===== config.mk =====
export PLATFORM = ihp-sg13g2
export DESIGN_NAME = sub_type_pipe_flat
export DESIGN_NICKNAME = d
export VERILOG_FILES = /design/src/rtl/sub_type_pipe_pkg.sv /design/src/rtl/sub_type_pipe_if.sv /design/src/rtl/sub_type_pipe_stage.sv /design/src/rtl/sub_type_pipe.sv /design/src/flat_wrapper.sv
export SDC_FILE = /design/constraint.sdc
export NUM_CORES = 1
export LEC_CHECK = 0
export BUFFER_PORTS_ARGS = -buffer_cell sg13g2_buf_2
export CAP_MARGIN = 10
export CORE_AREA = 17 17 80 83
export CTS_CLUSTER_DIAMETER = 150
export DETAILED_ROUTE_END_ITERATION = 6
export DIE_AREA = 0 0 97 100
export PLACE_DENSITY = 0.8
export SYNTH_ARGS = -nofsm -noshare
export SYNTH_HDL_FRONTEND = slang
export SYNTH_SLANG_ARGS = --single-unit

===== constraint.sdc =====
create_clock -name clk -period 1.1 [get_ports clk]
set_clock_uncertainty 0.15 [all_clocks]
set_input_delay 0.165 -clock clk [delete_from_list [all_inputs] [get_ports clk]]
set_output_delay 0.165 -clock clk [all_outputs]
set_load 0.005 [all_outputs]

===== src/rtl/sub_type_pipe_pkg.sv =====
// Shared types, limits and the elaboration-time legality check for sub_type_pipe.
package sub_type_pkg;

    // 24-bit signed bus used by reconstruction datapaths downstream of the adders.
    typedef logic signed [23:0] bus24_t;

    // Deepest pipeline the block is built for.
    localparam int LATENCY_MAX = 8;

    // Legal configuration: a non-empty data type, depth within 1..LATENCY_MAX,
    // and a counter at least one bit wide. real reports 64 bits here.
    function automatic bit cfg_legal(int dtype_bits, int latency, int cnt_w);
        return (dtype_bits >= 1) && (latency >= 1) &&
               (latency <= LATENCY_MAX) && (cnt_w >= 1);
    endfunction

endpackage


===== src/rtl/sub_type_pipe_if.sv =====
// Valid/ready handshake bundle for sub_type_pipe: input side (sum, a) and
// output side (diff). The master is the source/sink around the pipe, the
// slave is the pipe itself.
interface sub_type_pipe_if #(
    parameter type DTYPE = logic
);
    // input side
    logic in_valid;
    logic in_ready;
    DTYPE sum;
    DTYPE a;
    // output side
    logic out_valid;
    logic out_ready;
    DTYPE diff;

    modport master (
        output in_valid, sum, a, out_ready,
        input  in_ready, out_valid, diff
    );

    modport slave (
        input  in_valid, sum, a, out_ready,
        output in_ready, out_valid, diff
    );
endinterface


===== src/rtl/sub_type_pipe_stage.sv =====
// One valid/ready register stage of the subtractor pipeline. The load enable
// (this stage's ready) is computed by the parent so the ready chain never
// loops back through the stage instances.
module pipe_stage_type
    import sub_type_pkg::*;
#(
    parameter type DTYPE = logic
) (
    input  logic clk,
    input  logic rst,
    input  logic ld,        // stage is empty or downstream takes its item
    input  logic up_valid,
    input  DTYPE up_data,
    output logic dn_valid,
    output DTYPE dn_data
);

    logic vld_q, vld_d;
    DTYPE data_q, data_d;

    // Next state: follow the upstream stage when enabled, otherwise hold.
    always_comb begin
        vld_d  = vld_q;
        data_d = data_q;
        if (ld) begin
            vld_d  = up_valid;
            data_d = up_data;
        end
    end

    // Stage registers; reset empties the stage and zeroes its data.
    always_ff @(posedge clk) begin
        if (rst) begin
            vld_q  <= 1'b0;
            data_q <= DTYPE'(0);
        end else begin
            vld_q  <= vld_d;
            data_q <= data_d;
        end
    end

    assign dn_valid = vld_q;
    assign dn_data  = data_q;

endmodule


===== src/rtl/sub_type_pipe.sv =====
// Type-parameterized pipelined subtractor: diff = sum - a, LATENCY register
// stages with valid/ready on both sides, collapsing bubbles, plus a wrapping
// count of completed output transfers.
module sub_type_pipe
    import sub_type_pkg::*;
#(
    parameter type DTYPE   = logic,
    parameter int  LATENCY = 2,
    parameter int  CNT_W   = 16
) (
    input  logic             clk,
    input  logic             rst,
    sub_type_pipe_if.slave   bus,
    output logic [CNT_W-1:0] xfer_count
);

    // Reject unsupported configurations while elaborating.
    if (!cfg_legal($bits(DTYPE), LATENCY, CNT_W)) begin : g_bad_cfg
        $error("sub_type_pipe: illegal DTYPE/LATENCY/CNT_W configuration");
    end

    logic [LATENCY-1:0] vld;          // per-stage valid
    logic [LATENCY-1:0] rdy;          // per-stage load enable
    DTYPE               dat [LATENCY];

    logic s0_vld_q, s0_vld_d;
    DTYPE s0_dat_q, s0_dat_d;
    DTYPE sub_res;

    logic [CNT_W-1:0] cnt_q, cnt_d;
    logic             fire;

    // Ready chain rdy[i] = !v[i] || rdy[i+1], with rdy[LATENCY] = out_ready,
    // unrolled: a stage may load when downstream accepts or when any stage
    // from it to the output is empty. Depends only on flops and out_ready,
    // so in_ready has no path from in_valid.
    for (genvar i = 0; i < LATENCY; i++) begin : g_rdy
        assign rdy[i] = bus.out_ready | ~(&vld[LATENCY-1:i]);
    end

    // Native subtraction of DTYPE; integral types wrap to their width.
    assign sub_res = DTYPE'(bus.sum - bus.a);

    // Stage 0 next state: take in_valid when ready, capture data only with a valid input.
    always_comb begin
        s0_vld_d = s0_vld_q;
        s0_dat_d = s0_dat_q;
        if (rdy[0]) begin
            s0_vld_d = bus.in_valid;
            if (bus.in_valid) begin
                s0_dat_d = sub_res;
            end
        end
    end

    // Stage 0 registers.
    always_ff @(posedge clk) begin
        if (rst) begin
            s0_vld_q <= 1'b0;
            s0_dat_q <= DTYPE'(0);
        end else begin
            s0_vld_q <= s0_vld_d;
            s0_dat_q <= s0_dat_d;
        end
    end

    assign vld[0] = s0_vld_q;
    assign dat[0] = s0_dat_q;

    // Remaining stages are plain register slices.
    for (genvar i = 1; i < LATENCY; i++) begin : g_stage
        pipe_stage_type #(
            .DTYPE (DTYPE)
        ) u_stage (
            .clk      (clk),
            .rst      (rst),
            .ld       (rdy[i]),
            .up_valid (vld[i-1]),
            .up_data  (dat[i-1]),
            .dn_valid (vld[i]),
            .dn_data  (dat[i])
        );
    end

    // Output handshake and transfer counter.
    assign fire = vld[LATENCY-1] & bus.out_ready;

    // Count completed transfers; wraps naturally at 2^CNT_W.
    always_comb begin
        cnt_d = cnt_q;
        if (fire) begin
            cnt_d = cnt_q + CNT_W'(1);
        end
    end

    // Counter register; a reset cycle never counts a transfer.
    always_ff @(posedge clk) begin
        if (rst) begin
            cnt_q <= '0;
        end else begin
            cnt_q <= cnt_d;
        end
    end

    assign bus.in_ready  = rdy[0];
    assign bus.out_valid = vld[LATENCY-1];
    assign bus.diff      = dat[LATENCY-1];
    assign xfer_count    = cnt_q;

endmodule


===== src/flat_wrapper.sv =====
// flat-port wrapper written by rule: the top's interface ports become plain ports
module sub_type_pipe_flat import sub_type_pkg::*;
#(
    parameter type DTYPE   = logic,
    parameter int  LATENCY = 2,
    parameter int  CNT_W   = 16
)
  (clk, rst, xfer_count, bus_in_valid, bus_sum, bus_a, bus_out_ready, bus_in_ready, bus_out_valid, bus_diff);
  sub_type_pipe_if #(.DTYPE(DTYPE)) bus_i ();
  input  logic clk;
  input  logic rst;
  output logic [CNT_W-1:0] xfer_count;
  input wire logic [$bits(bus_i.in_valid)-1:0] bus_in_valid;
  input wire logic [$bits(bus_i.sum)-1:0] bus_sum;
  input wire logic [$bits(bus_i.a)-1:0] bus_a;
  input wire logic [$bits(bus_i.out_ready)-1:0] bus_out_ready;
  output wire logic [$bits(bus_i.in_ready)-1:0] bus_in_ready;
  output wire logic [$bits(bus_i.out_valid)-1:0] bus_out_valid;
  output wire logic [$bits(bus_i.diff)-1:0] bus_diff;
  assign bus_i.in_valid = bus_in_valid;
  assign bus_i.sum = bus_sum;
  assign bus_i.a = bus_a;
  assign bus_i.out_ready = bus_out_ready;
  assign bus_in_ready = bus_i.in_ready;
  assign bus_out_valid = bus_i.out_valid;
  assign bus_diff = bus_i.diff;
  sub_type_pipe #(.DTYPE(DTYPE), .LATENCY(LATENCY), .CNT_W(CNT_W)) u_core (.clk(clk), .rst(rst), .bus(bus_i), .xfer_count(xfer_count));
endmodule

Yosys cells after proc, flatten, opt, wreduce, memory -nomap -nowiden
Cells that the tools add are included.
Widths: inputs -> output; s select.
{ "totals": {"wordCells": 14, "register_bits": 20, "out_inout_bits": 19} }
{ "op_classes": {"n_bitwise": 5, "reduce_logical": 2, "addsub": 2} }
{ "op_table": {"columns": ["cell", "n"], "rows": [
  ["$add 16x1->16 const B", 1],
  ["$reduce_and 2->1", 2],
  ["$not 1->1", 2],
  ["$or 1x1->1", 2],
  ["$and 1x1->1", 1],
  ["$sub 1x1->1", 1]
]} }

Logic depth before layout (Yosys ltp)
Gate-level depths: netlist (run 1).
{ "depth": {"ltp_word": 4, "ltp_mapped": 5, "depth_no_buf": 4} }

Cells and area by module
From an unflattened synthesis (run 1), not the netlist that was laid out.
{ "hier_totals": {"cells_unflattened": 102, "hier_area_um2": 1794.4} }
{ "by_module_without_submodules": {"columns": ["module", "cells_each", "n_inst", "area_each_um2", "seq_area_each_um2"], "rows": [
  ["sub_type_pipe", 93, 1, 1638.4, 881.8],
  ["pipe_stage_type", 9, 1, 156.0, 98.0]
]} }

Least setup slack after synthesis (run 1)
Ideal clock, no wire load.
{ "synth_path": {"kind": "reg-to-reg", "start": "register u_core.g_stage[1].u_stage.vld_q", "end": "register u_core.cnt_q[13] (netlist: u_core.xfer_count[13])", "path_slack_ns": -0.034, "required_ns": 0.826, "t_arrival_ns": 0.860, "period_less_slack_ns": 1.134, "n_path_buf": 1, "path_stages_with_launch": 6, "path_cell_list": "dfrbpq_1 nand4_1 buf_4 nor4_1 xnor2_1 nor2_1"} }
{ "synth_between": {"elab_chain_len": 1} }
{ "synth_rtl": {"columns": ["element", "line", "text"], "rows": [
  ["start, declared", "sub_type_pipe_stage.sv:18", "logic vld_q, vld_d;"],
  ["start signal, assigned", "sub_type_pipe_stage.sv:37", "vld_q <= vld_d;"],
  ["$and 1x1->1", "sub_type_pipe.sv:86", "assign fire = vld[LATENCY-1] & bus.out_ready;"],
  ["end signal, assigned", "sub_type_pipe.sv:101", "cnt_q <= cnt_d;"],
  ["end, declared", "sub_type_pipe.sv:30", "logic [CNT_W-1:0] cnt_q, cnt_d;"]
]} }
Every way passes these cells.
A chain may end at the register's enable or synchronous reset.

Worst setup path after layout (run 1)
{ "layout_path": {"start": "register u_core.g_stage[1].u_stage.vld_q", "end": "register u_core.cnt_q[14] (netlist: u_core.xfer_count[14])"} }
The elaborated chain is that of the path after synthesis.

==> results of run 1 <==
-- state kept, by name, indices dropped and copies added (netlist names) --
register,flops
u_core.g_stage.u_stage.dn_valid,1
u_core.xfer_count,16
u_core.g_stage.u_stage.dn_data,1
u_core.s0_dat_q,1
u_core.s0_vld_q,1
-- layer usage --
| layer | vias up | GRT usage [%] | wire length [microns] |
|---|---|---|---|
| Metal5 | - | 0 | 0 |
| Metal4 | 0 | 0 | 122 |
| Metal3 | 24 | 7.10 | 1350 |
| Metal2 | 364 | 14.3 | 1920 |
| Metal1 | 483 | - | - |
-- what timing repair did --
item / in CTS / in global routing
cloned: 0 / 0
gates resized for setup: 3 / 15
setup buffers: 1 / 6
pin swaps: 3 / 12
setup endpoints to repair: 4 / 13
hold buffers: 2 / 1
endpoints found under the hold margin: 6 / 1
-- layout make-up --
cell class,instances,share of cell area [%]
inverter,9,1.94
sequential,20,39.4
timing repair buffer,54,19.4
multi-input combinational,68,30.9
clock buffer,8,2.66
tie,20,5.76
-- final timing paths --
check / from / end / slack (ns) / cells after the start
worst min-delay path: rst / u_core.g_stage[1].u_stage.dn_data$_SDFFE_PP0P_ / 0.11 / 3
worst max-delay path: u_core.g_stage[1].u_stage.dn_valid$_SDFFE_PP0P_ / u_core.xfer_count[14]$_SDFFE_PP0P_ / -0.01 / 6
worst min register to register: u_core.s0_dat_q$_SDFFE_PP0P_ / u_core.s0_dat_q$_SDFFE_PP0P_ / 0.15 / 2
worst max register to register: u_core.g_stage[1].u_stage.dn_valid$_SDFFE_PP0P_ / u_core.xfer_count[14]$_SDFFE_PP0P_ / -0.01 / 6
-- cell usage in the layout (no fill, tap or decap) --
| cell | count |
|---|---|
| nor2_1 | 17 |
| dfrbpq_1 | 12 |
| inv_1 | 9 |
| and3_1 | 1 |
| nand2_2 | 2 |
| buf_4 | 3 |
| or4_1 | 1 |
| buf_2 | 31 |
| xnor2_1 | 13 |
| dfrbpq_2 | 8 |
| nor2_2 | 1 |
| nor2b_2 | 1 |
| mux2_1 | 1 |
| nor3_1 | 3 |
| a21oi_2 | 1 |
| nor2b_1 | 1 |
| buf_1 | 25 |
| nor4_2 | 4 |
| a21oi_1 | 3 |
| nand3_1 | 4 |
| nand4_1 | 5 |
| nor3_2 | 3 |
| xor2_1 | 2 |
| nand2_1 | 3 |
| tiehi | 20 |
| dlygate4sd3_1 | 3 |
| o21ai_1 | 1 |
| nor4_1 | 1 |
-- cell families after synthesis --
group / after synthesis / synth area share (%)
multiplexers: 1 / 1.03
buffers and inverters: 13 / 4.83
XOR/XNOR: 15 / 12.3
flip-flops: 20 / 55.5
AO/OA/AOI/OAI: 5 / 2.57
other: 1 / 0.411
AND/OR/NAND/NOR: 47 / 23.3
-- stage by stage --
stage	setup slack [ns]	instance area (sq um)
floorplan	-0.0339	1910
global placement	-0.0290	2250
detailed placement	-0.0512	2250
CTS	-0.000516	2360
global route	-0.0813	2520
finish	-0.0148	2520
-- power breakdown --
group | internal (uW) | switching, uW
sequential | 990 | 3.53
combinational | 26.8 | 28.6
clock | 121 | 153
-- worst max-delay path: cells and delay by family (launching register included) --
family | cells | cell delay (ns)
and+or+nand+nor | 3 | 0.37
buffers and inverters | 2 | 0.23
DFF | 1 | 0.20
AOI/OAI and AO/OA | 1 | 0.05
==> results.md, run 1 <==
* CTS Sinks at 20
* Filler cells at 188
* Tap cell count at 0
* DR DRC count at 0
* Max H-tree Level at 2
* Die width at 97 microns
* Post-synth top area share at a little under three fifths
* Hpwl dp at 2.46 mm
* Non-Filler Instances at 179
* Gr usage total at 5.07%
* Crit share post-route at 101%
* Die H at 100 microns
* Area Growth Syn to Fin at 42.9%
* Crit Path Category: flop to flop
* Crit-path max FO at 8
* Cell Chain, Critical Path: nand4_1, buf_4, or4_1, buf_1, nand2_2, a21oi_2
* Pre-antenna DRT Iters at 4
* TritonCTS clock tree: built
* Largest net degree at the start of global routing at 9
* First-pass GRT wire length at 5.16 mm
* Pwr dens at 525 nW/um^2
* Leak pwr at ~0.090 uW
* Root Driver: buf_2
* Total power at about 1300 uW
* Worst ir drop on vdd at 3.16 mV
* WHS at 0.106 ns
* Pins Over Slew Limit at 0
* Synth warnings at 1
* Post-synthesis sequential area ratio at 55.5%
* Post-Syn Area at 1770 sq um
* Core Area at 3770 sq um
* Critical path's slowest cell: dfrbpq_2
* Relative slew slack at between 90% and 100%
* Worst-margin pin slew at between 0.15 and 0.2 ns
* Setup TNS at -0.0274 ns
* Drt initial violations at 56
* Layout Utilization at between 60 and 70%
* Area leader, netlist: dfrbpq_1
* Critical path arrival at 1.04 ns
* Top post-synthesis cells by area: dfrbpq_1 (55%), xnor2_1 (11%), nor2_1 (7.4%)
* Post-synth cell types at 19
* CP required at 1.03 ns
* Number of global-route vias before repair at 865
* Initial antenna violation count at 0
* Max-fanout violation count at 0
* Synth Flop Type: dfrbpq_1
* Register area at roughly 1000 sq um
* Endpoint class of the critical path: flop
* Synth cell count leaders: dfrbpq_1 (20), nor2_1 (18), xnor2_1 (13), inv_1 (9), nor3_1 (6)
* Nets at approximately 180
* Port Buf Inserts at 24
* Crit path time final at 1.11 ns
* Multi-input gate area at 778 sq um
* Via density at ~4.9
* TritonCTS Buffers at 5
* # setup viols final at 2
* Cell Count Post-Placement at 161
* Starting Density at 46.8%
* Vias at 871
* Critical Path Start Type: flop
* RSZ-0062 raised after global routing: yes
* Post-Route WL at 3.38 mm
* DIE AREA at 9700 sq um
* Most numerous cell in the Yosys netlist: dfrbpq_1
* CTS clk-pin slew, worst paths at 0.06 ns
* Syn avg cell area at 17.3 sq um
* Worst-Skew Late Latency at 0.19 ns
* Hold Crit Class: input pin to flop
* Cell Rows at 16
* DRT antenna net count at 0
* Maxcap violations at 0
* # IOs at 25
* Outcome: finished, violations left
* Total grt overflow at 0
* Mapped Cells at 102
* CP peak stage delay at 0.20 ns
* Final hold viol count at 0
* Clock tree buffer depth at 2
* Share of cells above drive strength 1 at 30.2%
* Failing checks: setup timing
* Fmax at 0.897 GHz
* Gp weighted congestion at roughly 0.51
* N_diodes at 0
* Drt wl/cell at ~19 microns
* Flops & latches, synth at 20
* Post-route setup slack at -0.0148 ns
Note: power is estimated with default switching activity, not from simulation.
==> run 2: changes to the inputs <==
Settings changed: PLACE_DENSITY 0.8 to not set, PLACE_DENSITY_LB_ADDON set to 0.3, SETUP_SLACK_MARGIN set to 0.1.
==> results.md, run 2 (same netlist as run 1, synthesis figures left out) <==
* Layout Utilization at 69.4% (+2.6 points)
* Tap cell count at 0 (unchanged)
* Post-route setup slack at -0.0113 ns (+0.00347 ns)
* Drt initial violations at 62 (+11%)
* Worst ir drop on vdd at 5.31 mV (+68%)
* Worst-margin pin slew at 0.177 ns (+0.00168 ns)
* Critical path's slowest cell: or4_1
* Total grt overflow at 0 (unchanged)
* DRT antenna net count at 0 (unchanged)
* Final hold viol count at 0 (unchanged)
* Nets at 188 (+2.2%)
* Pre-CTS setup slack at -0.0339 ns (+0.0173 ns)
* Crit path launch: u_core.xfer_count[8]$_SDFFE_PP0P_
* WP buf/inv at 1 (-1)
* RSZ-0062 raised after global routing: yes
* Via density at 4.87 (about the same)
* R2r startpoint: u_core.xfer_count[8]$_SDFFE_PP0P_
* Number of global-route vias before repair at 893 (+3.2%)
* Hpwl dp at 2.49 mm (+1.3%)
* Commonest non-fill, non-tap cell in the layout: buf_2
* DP Area at 2260 sq um (+0.32%)
* Pwr dens at 509 nW/um^2 (-3.1%)
* Hold Crit Class: input pin to flop
* Die H at 100 microns (unchanged)
* Filler cells at 192 (+2.1%)
* Vias at 891 (+2.3%)
* Fmax at 0.900 GHz (+0.31%)
* Starting Density at 46.8% (unchanged)
* Crit share post-route at 101% (-0.32 points)
* Die width at 97 microns (unchanged)
* CTS clk-pin slew, worst paths at 0.06 ns (about the same)
* End of the critical path: u_core.xfer_count[15]$_SDFFE_PP0P_
* Gr usage total at 5.32% (+0.25 points)
* Critical path arrival at 1.04 ns (about the same)
* Outcome: finished, violations left
* WHS at 0.123 ns (+0.0163 ns)
* Metal2 WL at 2.22 mm (+16%)
* Design area at 2620 sq um (+3.9%)
* Total power at 1330 uW (+0.70%)
* Cell Chain, Critical Path: nand4_1, buf_2, or4_1, o21ai_1, a21oi_1
* Share of cells above drive strength 1 at 33.3% (+3.2 points)
* Max reg flops at 16 (unchanged)
* Drt wl/cell at 19.5 microns (+3.4%)
* Largest net degree at the start of global routing at 9 (unchanged)
* DR DRC count at 0 (unchanged)
* R2r endpoint: u_core.xfer_count[15]$_SDFFE_PP0P_
* Commonest non-fill, non-tap cells in the layout: buf_2 (36), buf_1 (24), tiehi (20), nor2_1 (16), xnor2_1 (13)
* First-pass GRT wire length at 5.31 mm (+2.8%)
* Crit-path max FO at 6 (-2)
* Reg2reg path depth at 5 (-1)
* Pins Over Slew Limit at 0 (unchanged)
* Area Growth Syn to Fin at 48.4%
* Maxcap violations at 0 (unchanged)
* Post-Route WL at 3.58 mm (+5.7%)
* Metal3 wire len at 1.29 mm (-4.2%)
* Pre-antenna DRT Iters at 4 (unchanged)
* Core Area at 3770 sq um (unchanged)
* Crit Path Category: flop to flop
* N_diodes at 0 (unchanged)
* Max H-tree Level at 2 (unchanged)
* DIE AREA at 9700 sq um (unchanged)
* Cell Rows at 16 (unchanged)
* Port Buf Inserts at 24 (unchanged)
* CP Depth at 5 (-1)
* Metal4 wire length at 67 microns (-45%)
* Initial antenna violation count at 0 (unchanged)
* Worst-Skew Late Latency at 0.20 ns (about the same)
* TritonCTS Buffers at 5 (unchanged)
* CTS Sinks at 20 (unchanged)
* Relative slew slack at 92.9% (about the same)
* Critical Path Start Type: flop
* # IOs at 25 (unchanged)
* Gp weighted congestion at 0.473 (-7.3%)
* Failing checks: setup timing
* CP required at 1.02 ns (about the same)
* Root Driver: buf_2
* Crit path time final at 1.11 ns (-0.00347 ns)
* TritonCTS clock tree: built
* Crit path max-delay family: simple AND/OR/NAND/NOR gates
* CP peak stage delay at 0.22 ns (+0.02 ns)
* # setup viols final at 1 (-1)
* Reg2Reg Setup Slack at -0.01 ns (about the same)
* Leak pwr at 0.0835 uW (-7.7%)
* Endpoint class of the critical path: flop
* Clock tree buffer depth at 2 (unchanged)
* Max-fanout violation count at 0 (unchanged)
[run 2: cell count changes in the layout (fill, tap and decap cells not counted), sizes merged]
cell / previous run / this run
dlygate4sd3: 3 / 2
buf: 59 / 64
[run 2: area by class of cell]
type	count	area [sq um]	area share, %
Timing Repair Buffer	58	586	22.4
Inverter	9	49.0	1.87
Multi-Input combinational cell	68	777	29.6
Sequential cell	20	996	38.0
Tie cell	20	145	5.54
Clock buffer	8	67.1	2.56
[run 2: metal layers]
layer	share of wire (%)	up-vias	global-route usage, %
Metal1	-	493	-
Metal2	62	388	15.7
Metal3	36	10	6.91
Metal4	1.9	0	0
Metal5	0	-	0
[run 2: worst min-delay path by stage]
stage | startpoint | end | slack [ns] | cells past startpoint
floorplan | bus_in_valid | u_core.s0_vld_q$_SDFFE_PP0P_ | 0.12 | 2
global placement | u_core.s0_dat_q$_SDFFE_PP0P_ | u_core.s0_dat_q$_SDFFE_PP0P_ | 0.13 | 2
detailed placement | u_core.s0_dat_q$_SDFFE_PP0P_ | u_core.s0_dat_q$_SDFFE_PP0P_ | 0.13 | 2
CTS | bus_a | u_core.s0_dat_q$_SDFFE_PP0P_ | 0.12 | 4
global route | bus_sum | u_core.s0_dat_q$_SDFFE_PP0P_ | 0.11 | 4
finish | bus_a | u_core.s0_dat_q$_SDFFE_PP0P_ | 0.12 | 4
[run 2: worst reg2reg max path: stages, from the launching register on]
cell,delay (ns)
dfrbpq_2,0.20
nand4_1,0.11
buf_2,0.13
or4_1,0.22
o21ai_1,0.10
a21oi_1,0.08
[run 2: timing repair]
| action | 4_1_cts | 5_1_grt |
|---|---|---|
| endpoints found under the setup margin | 15 | 16 |
| hold buffers | 2 | 0 |
| endpoints found under the hold margin | 5 | 0 |
| pin swaps | 3 | 10 |
| setup buffers | 7 | 7 |
| resized for setup | 10 | 15 |
[run 2: power breakdown]
part	switching [uW]	total [uW]	internal, uW
logic	28.5	55.2	26.7
registers	3.41	993	990
clock network	163	284	121
[run 2: stage by stage]
stage          setup TNS [ns]  std cells
3_5_place_dp          -0.0584        159
3_3_place_gp          -0.0271        159
5_1_grt                -0.404        183
4_1_cts                     0        176
6_report              -0.0113        183
2_1_floorplan         -0.0403        121
==> run 3: changes to the inputs <==
Clock period 1.1 ns to 1.2 ns, I/O delays scaled along.
==> results.md, run 3 (same netlist as run 1, synthesis figures left out) <==
* R2r endpoint: u_core.xfer_count[4]$_SDFFE_PP0P_
* Pwr dens at 473 nW/um^2 (-7.1%)
* CTS Sinks at 20 (unchanged)
* Worst ir drop on vdd at 4.02 mV (-24%)
* TritonCTS clock tree: built
* Layout Utilization at 68.0% (-1.4 points)
* Port Buf Inserts at 24 (unchanged)
* DP Area at 2200 sq um (-2.6%)
* Die width at 97 microns (unchanged)
* RSZ-0062 raised after global routing: yes
* Crit-path max FO at 8 (+2)
* Max reg flops at 16 (unchanged)
* Share of cells above drive strength 1 at 32.4% (-0.90 points)
* Clock tree buffer depth at 2 (unchanged)
* Grt Metal4 use at 0.426% (+0.43 points)
* Via density at 4.90 (+0.58%)
* Pre-CTS setup slack at 0.00617 ns (+0.0401 ns)
* Nets at 190 (+1.1%)
* Die H at 100 microns (unchanged)
* Number of global-route vias before repair at 891 (-0.22%)
* Gr usage total at 5.65% (+0.33 points)
* HP Start: bus_in_valid
* Hold endpoint: u_core.s0_vld_q$_SDFFE_PP0P_
* Metal2 GRT Util at 16.2% (+0.48 points)
* Reg2reg path depth at 7 (+2)
* Crit Path Category: flop to flop
* Crit share post-route at 96.1% (-4.9 points)
* Largest net degree at the start of global routing at 9 (unchanged)
* CP required at 1.13 ns (+0.11 ns)
* # IOs at 25 (unchanged)
* Reg2Reg Setup Slack at 0.05 ns (+0.06 ns)
* Crit path time final at 1.15 ns (+0.0421 ns)
* Fmax at 0.867 GHz (-3.6%)
* Drt initial violations at 57 (-8.1%)
* DRT antenna net count at 0 (unchanged)
* CTS clk-pin slew, worst paths at 0.06 ns (about the same)
* Leak pwr at 0.0861 uW (+3.2%)
* Hold path cells at 3 (-1)
* Hold Crit Class: input pin to flop
* Initial antenna violation count at 0 (unchanged)
* TritonCTS Buffers at 5 (unchanged)
* Relative slew slack at 93.0% (about the same)
* Metal3 global-route usage at 7.41% (+0.49 points)
* Commonest non-fill, non-tap cell in the layout: buf_2
* GR peak layer: Metal2
* Worst-Skew Late Latency at 0.20 ns (about the same)
* Metal3 wire len at 1.31 mm (+1.2%)
* # setup viols final at 0 (-1)
* Max H-tree Level at 2 (unchanged)
* Pins Over Slew Limit at 0 (unchanged)
* Metal4 wire length at 142 microns (+110%)
* First-pass GRT wire length at 5.70 mm (+7.3%)
* Design area at 2570 sq um (-2.0%)
* Outcome: finished, final reports clean
* Drt wl/cell at 19.4 microns (-0.64%)
* Root Driver: buf_2
* Maxcap violations at 0 (unchanged)
* Pre-antenna DRT Iters at 4 (unchanged)
* DIE AREA at 9700 sq um (unchanged)
* Critical path arrival at 1.08 ns (+0.04 ns)
* N_diodes at 0 (unchanged)
* Cell Rows at 16 (unchanged)
* Tap cell count at 0 (unchanged)
* Gp weighted congestion at 0.507 (+7.2%)
* Vias at 906 (+1.7%)
* Metal2 WL at 2.14 mm (-3.4%)
* Final hold viol count at 0 (unchanged)
* Critical Path Start Type: flop
* Area Growth Syn to Fin at 45.4%
* Post-Route WL at 3.59 mm (+0.45%)
* Hpwl dp at 2.34 mm (-5.9%)
* Commonest non-fill, non-tap cells in the layout: buf_2 (39), buf_1 (27), tiehi (20), nor2_1 (16)
* Core Area at 3770 sq um (unchanged)
* Max-fanout violation count at 0 (unchanged)
* Total grt overflow at 0 (unchanged)
* Worst-margin pin slew at 0.175 ns (-0.00215 ns)
* Post-route setup slack at 0.0466 ns (+0.0579 ns)
* Endpoint class of the critical path: flop
* Starting Density at 46.8% (unchanged)
* DR DRC count at 0 (unchanged)
* Setup TNS at 0 ns (+0.0113 ns)
* R2r startpoint: u_core.xfer_count[0]$_SDFFE_PP0P_
-- run 3: report_power, final --
| part | switching (uW) | internal [uW] | total [uW] |
|---|---|---|---|
| clock network | 144 | 111 | 255 |
| logic | 26.3 | 22.4 | 48.8 |
| registers | 3.48 | 907 | 910 |
-- run 3: area by class of cell --
class                      instances  area [sq um]
clock buffer                       8          67.1
inverter                           9          49.0
sequential                        20           992
timing repair buffer              60           523
tie                               20           145
fill                             194          1210
multi-input combinational         68           791
-- run 3: what timing repair did --
action,4_1_cts,5_1_grt
hold buffers,1,0
endpoints found under the setup margin,11,14
hold endpoints to repair,1,0
resized for setup,12,13
pin swaps,8,11
setup buffers,10,11
-- run 3: worst max path at each step --
stage,depth (start not counted),start,slack [ns],end
after detailed placement,6,bus_out_ready,0.006,u_core.xfer_count[15]$_SDFFE_PP0P_
after global placement,6,bus_out_ready,0.04,u_core.xfer_count[15]$_SDFFE_PP0P_
final,7,u_core.xfer_count[0]$_SDFFE_PP0P_,0.05,u_core.xfer_count[4]$_SDFFE_PP0P_
after global routing,6,u_core.xfer_count[0]$_SDFFE_PP0P_,-0.07,u_core.xfer_count[15]$_SDFFE_PP0P_
after floorplan,5,u_core.g_stage[1].u_stage.dn_valid$_SDFFE_PP0P_,0.07,u_core.xfer_count[13]$_SDFFE_PP0P_
after CTS,4,u_core.g_stage[1].u_stage.dn_valid$_SDFFE_PP0P_,0.07,bus_in_ready
-- run 3: routing by layer --
layer,part of all wire [%],vias to the layer above
Metal5,0,-
Metal2,60,386
Metal1,-,495
Metal4,4.0,0
Metal3,36,25
-- run 3: stage by stage --
stage / std cells / hold slack [ns] / total power [uW]
2_1_floorplan: 121 / 0.119 / 949
3_3_place_gp: 155 / 0.134 / 965
3_5_place_dp: 155 / 0.134 / 967
4_1_cts: 174 / 0.0171 / 1210
5_1_grt: 185 / -0.000429 / 1260
6_report: 185 / 0.0196 / 1210
-- run 3: critical path, stage by stage, from the launching register on --
cell and delay [ns]:
dfrbpq_1 0.21, nand4_1 0.14, buf_2 0.15, buf_1 0.08, buf_2 0.09, nor3_2 0.08, xnor2_1 0.10, nor2_1 0.04
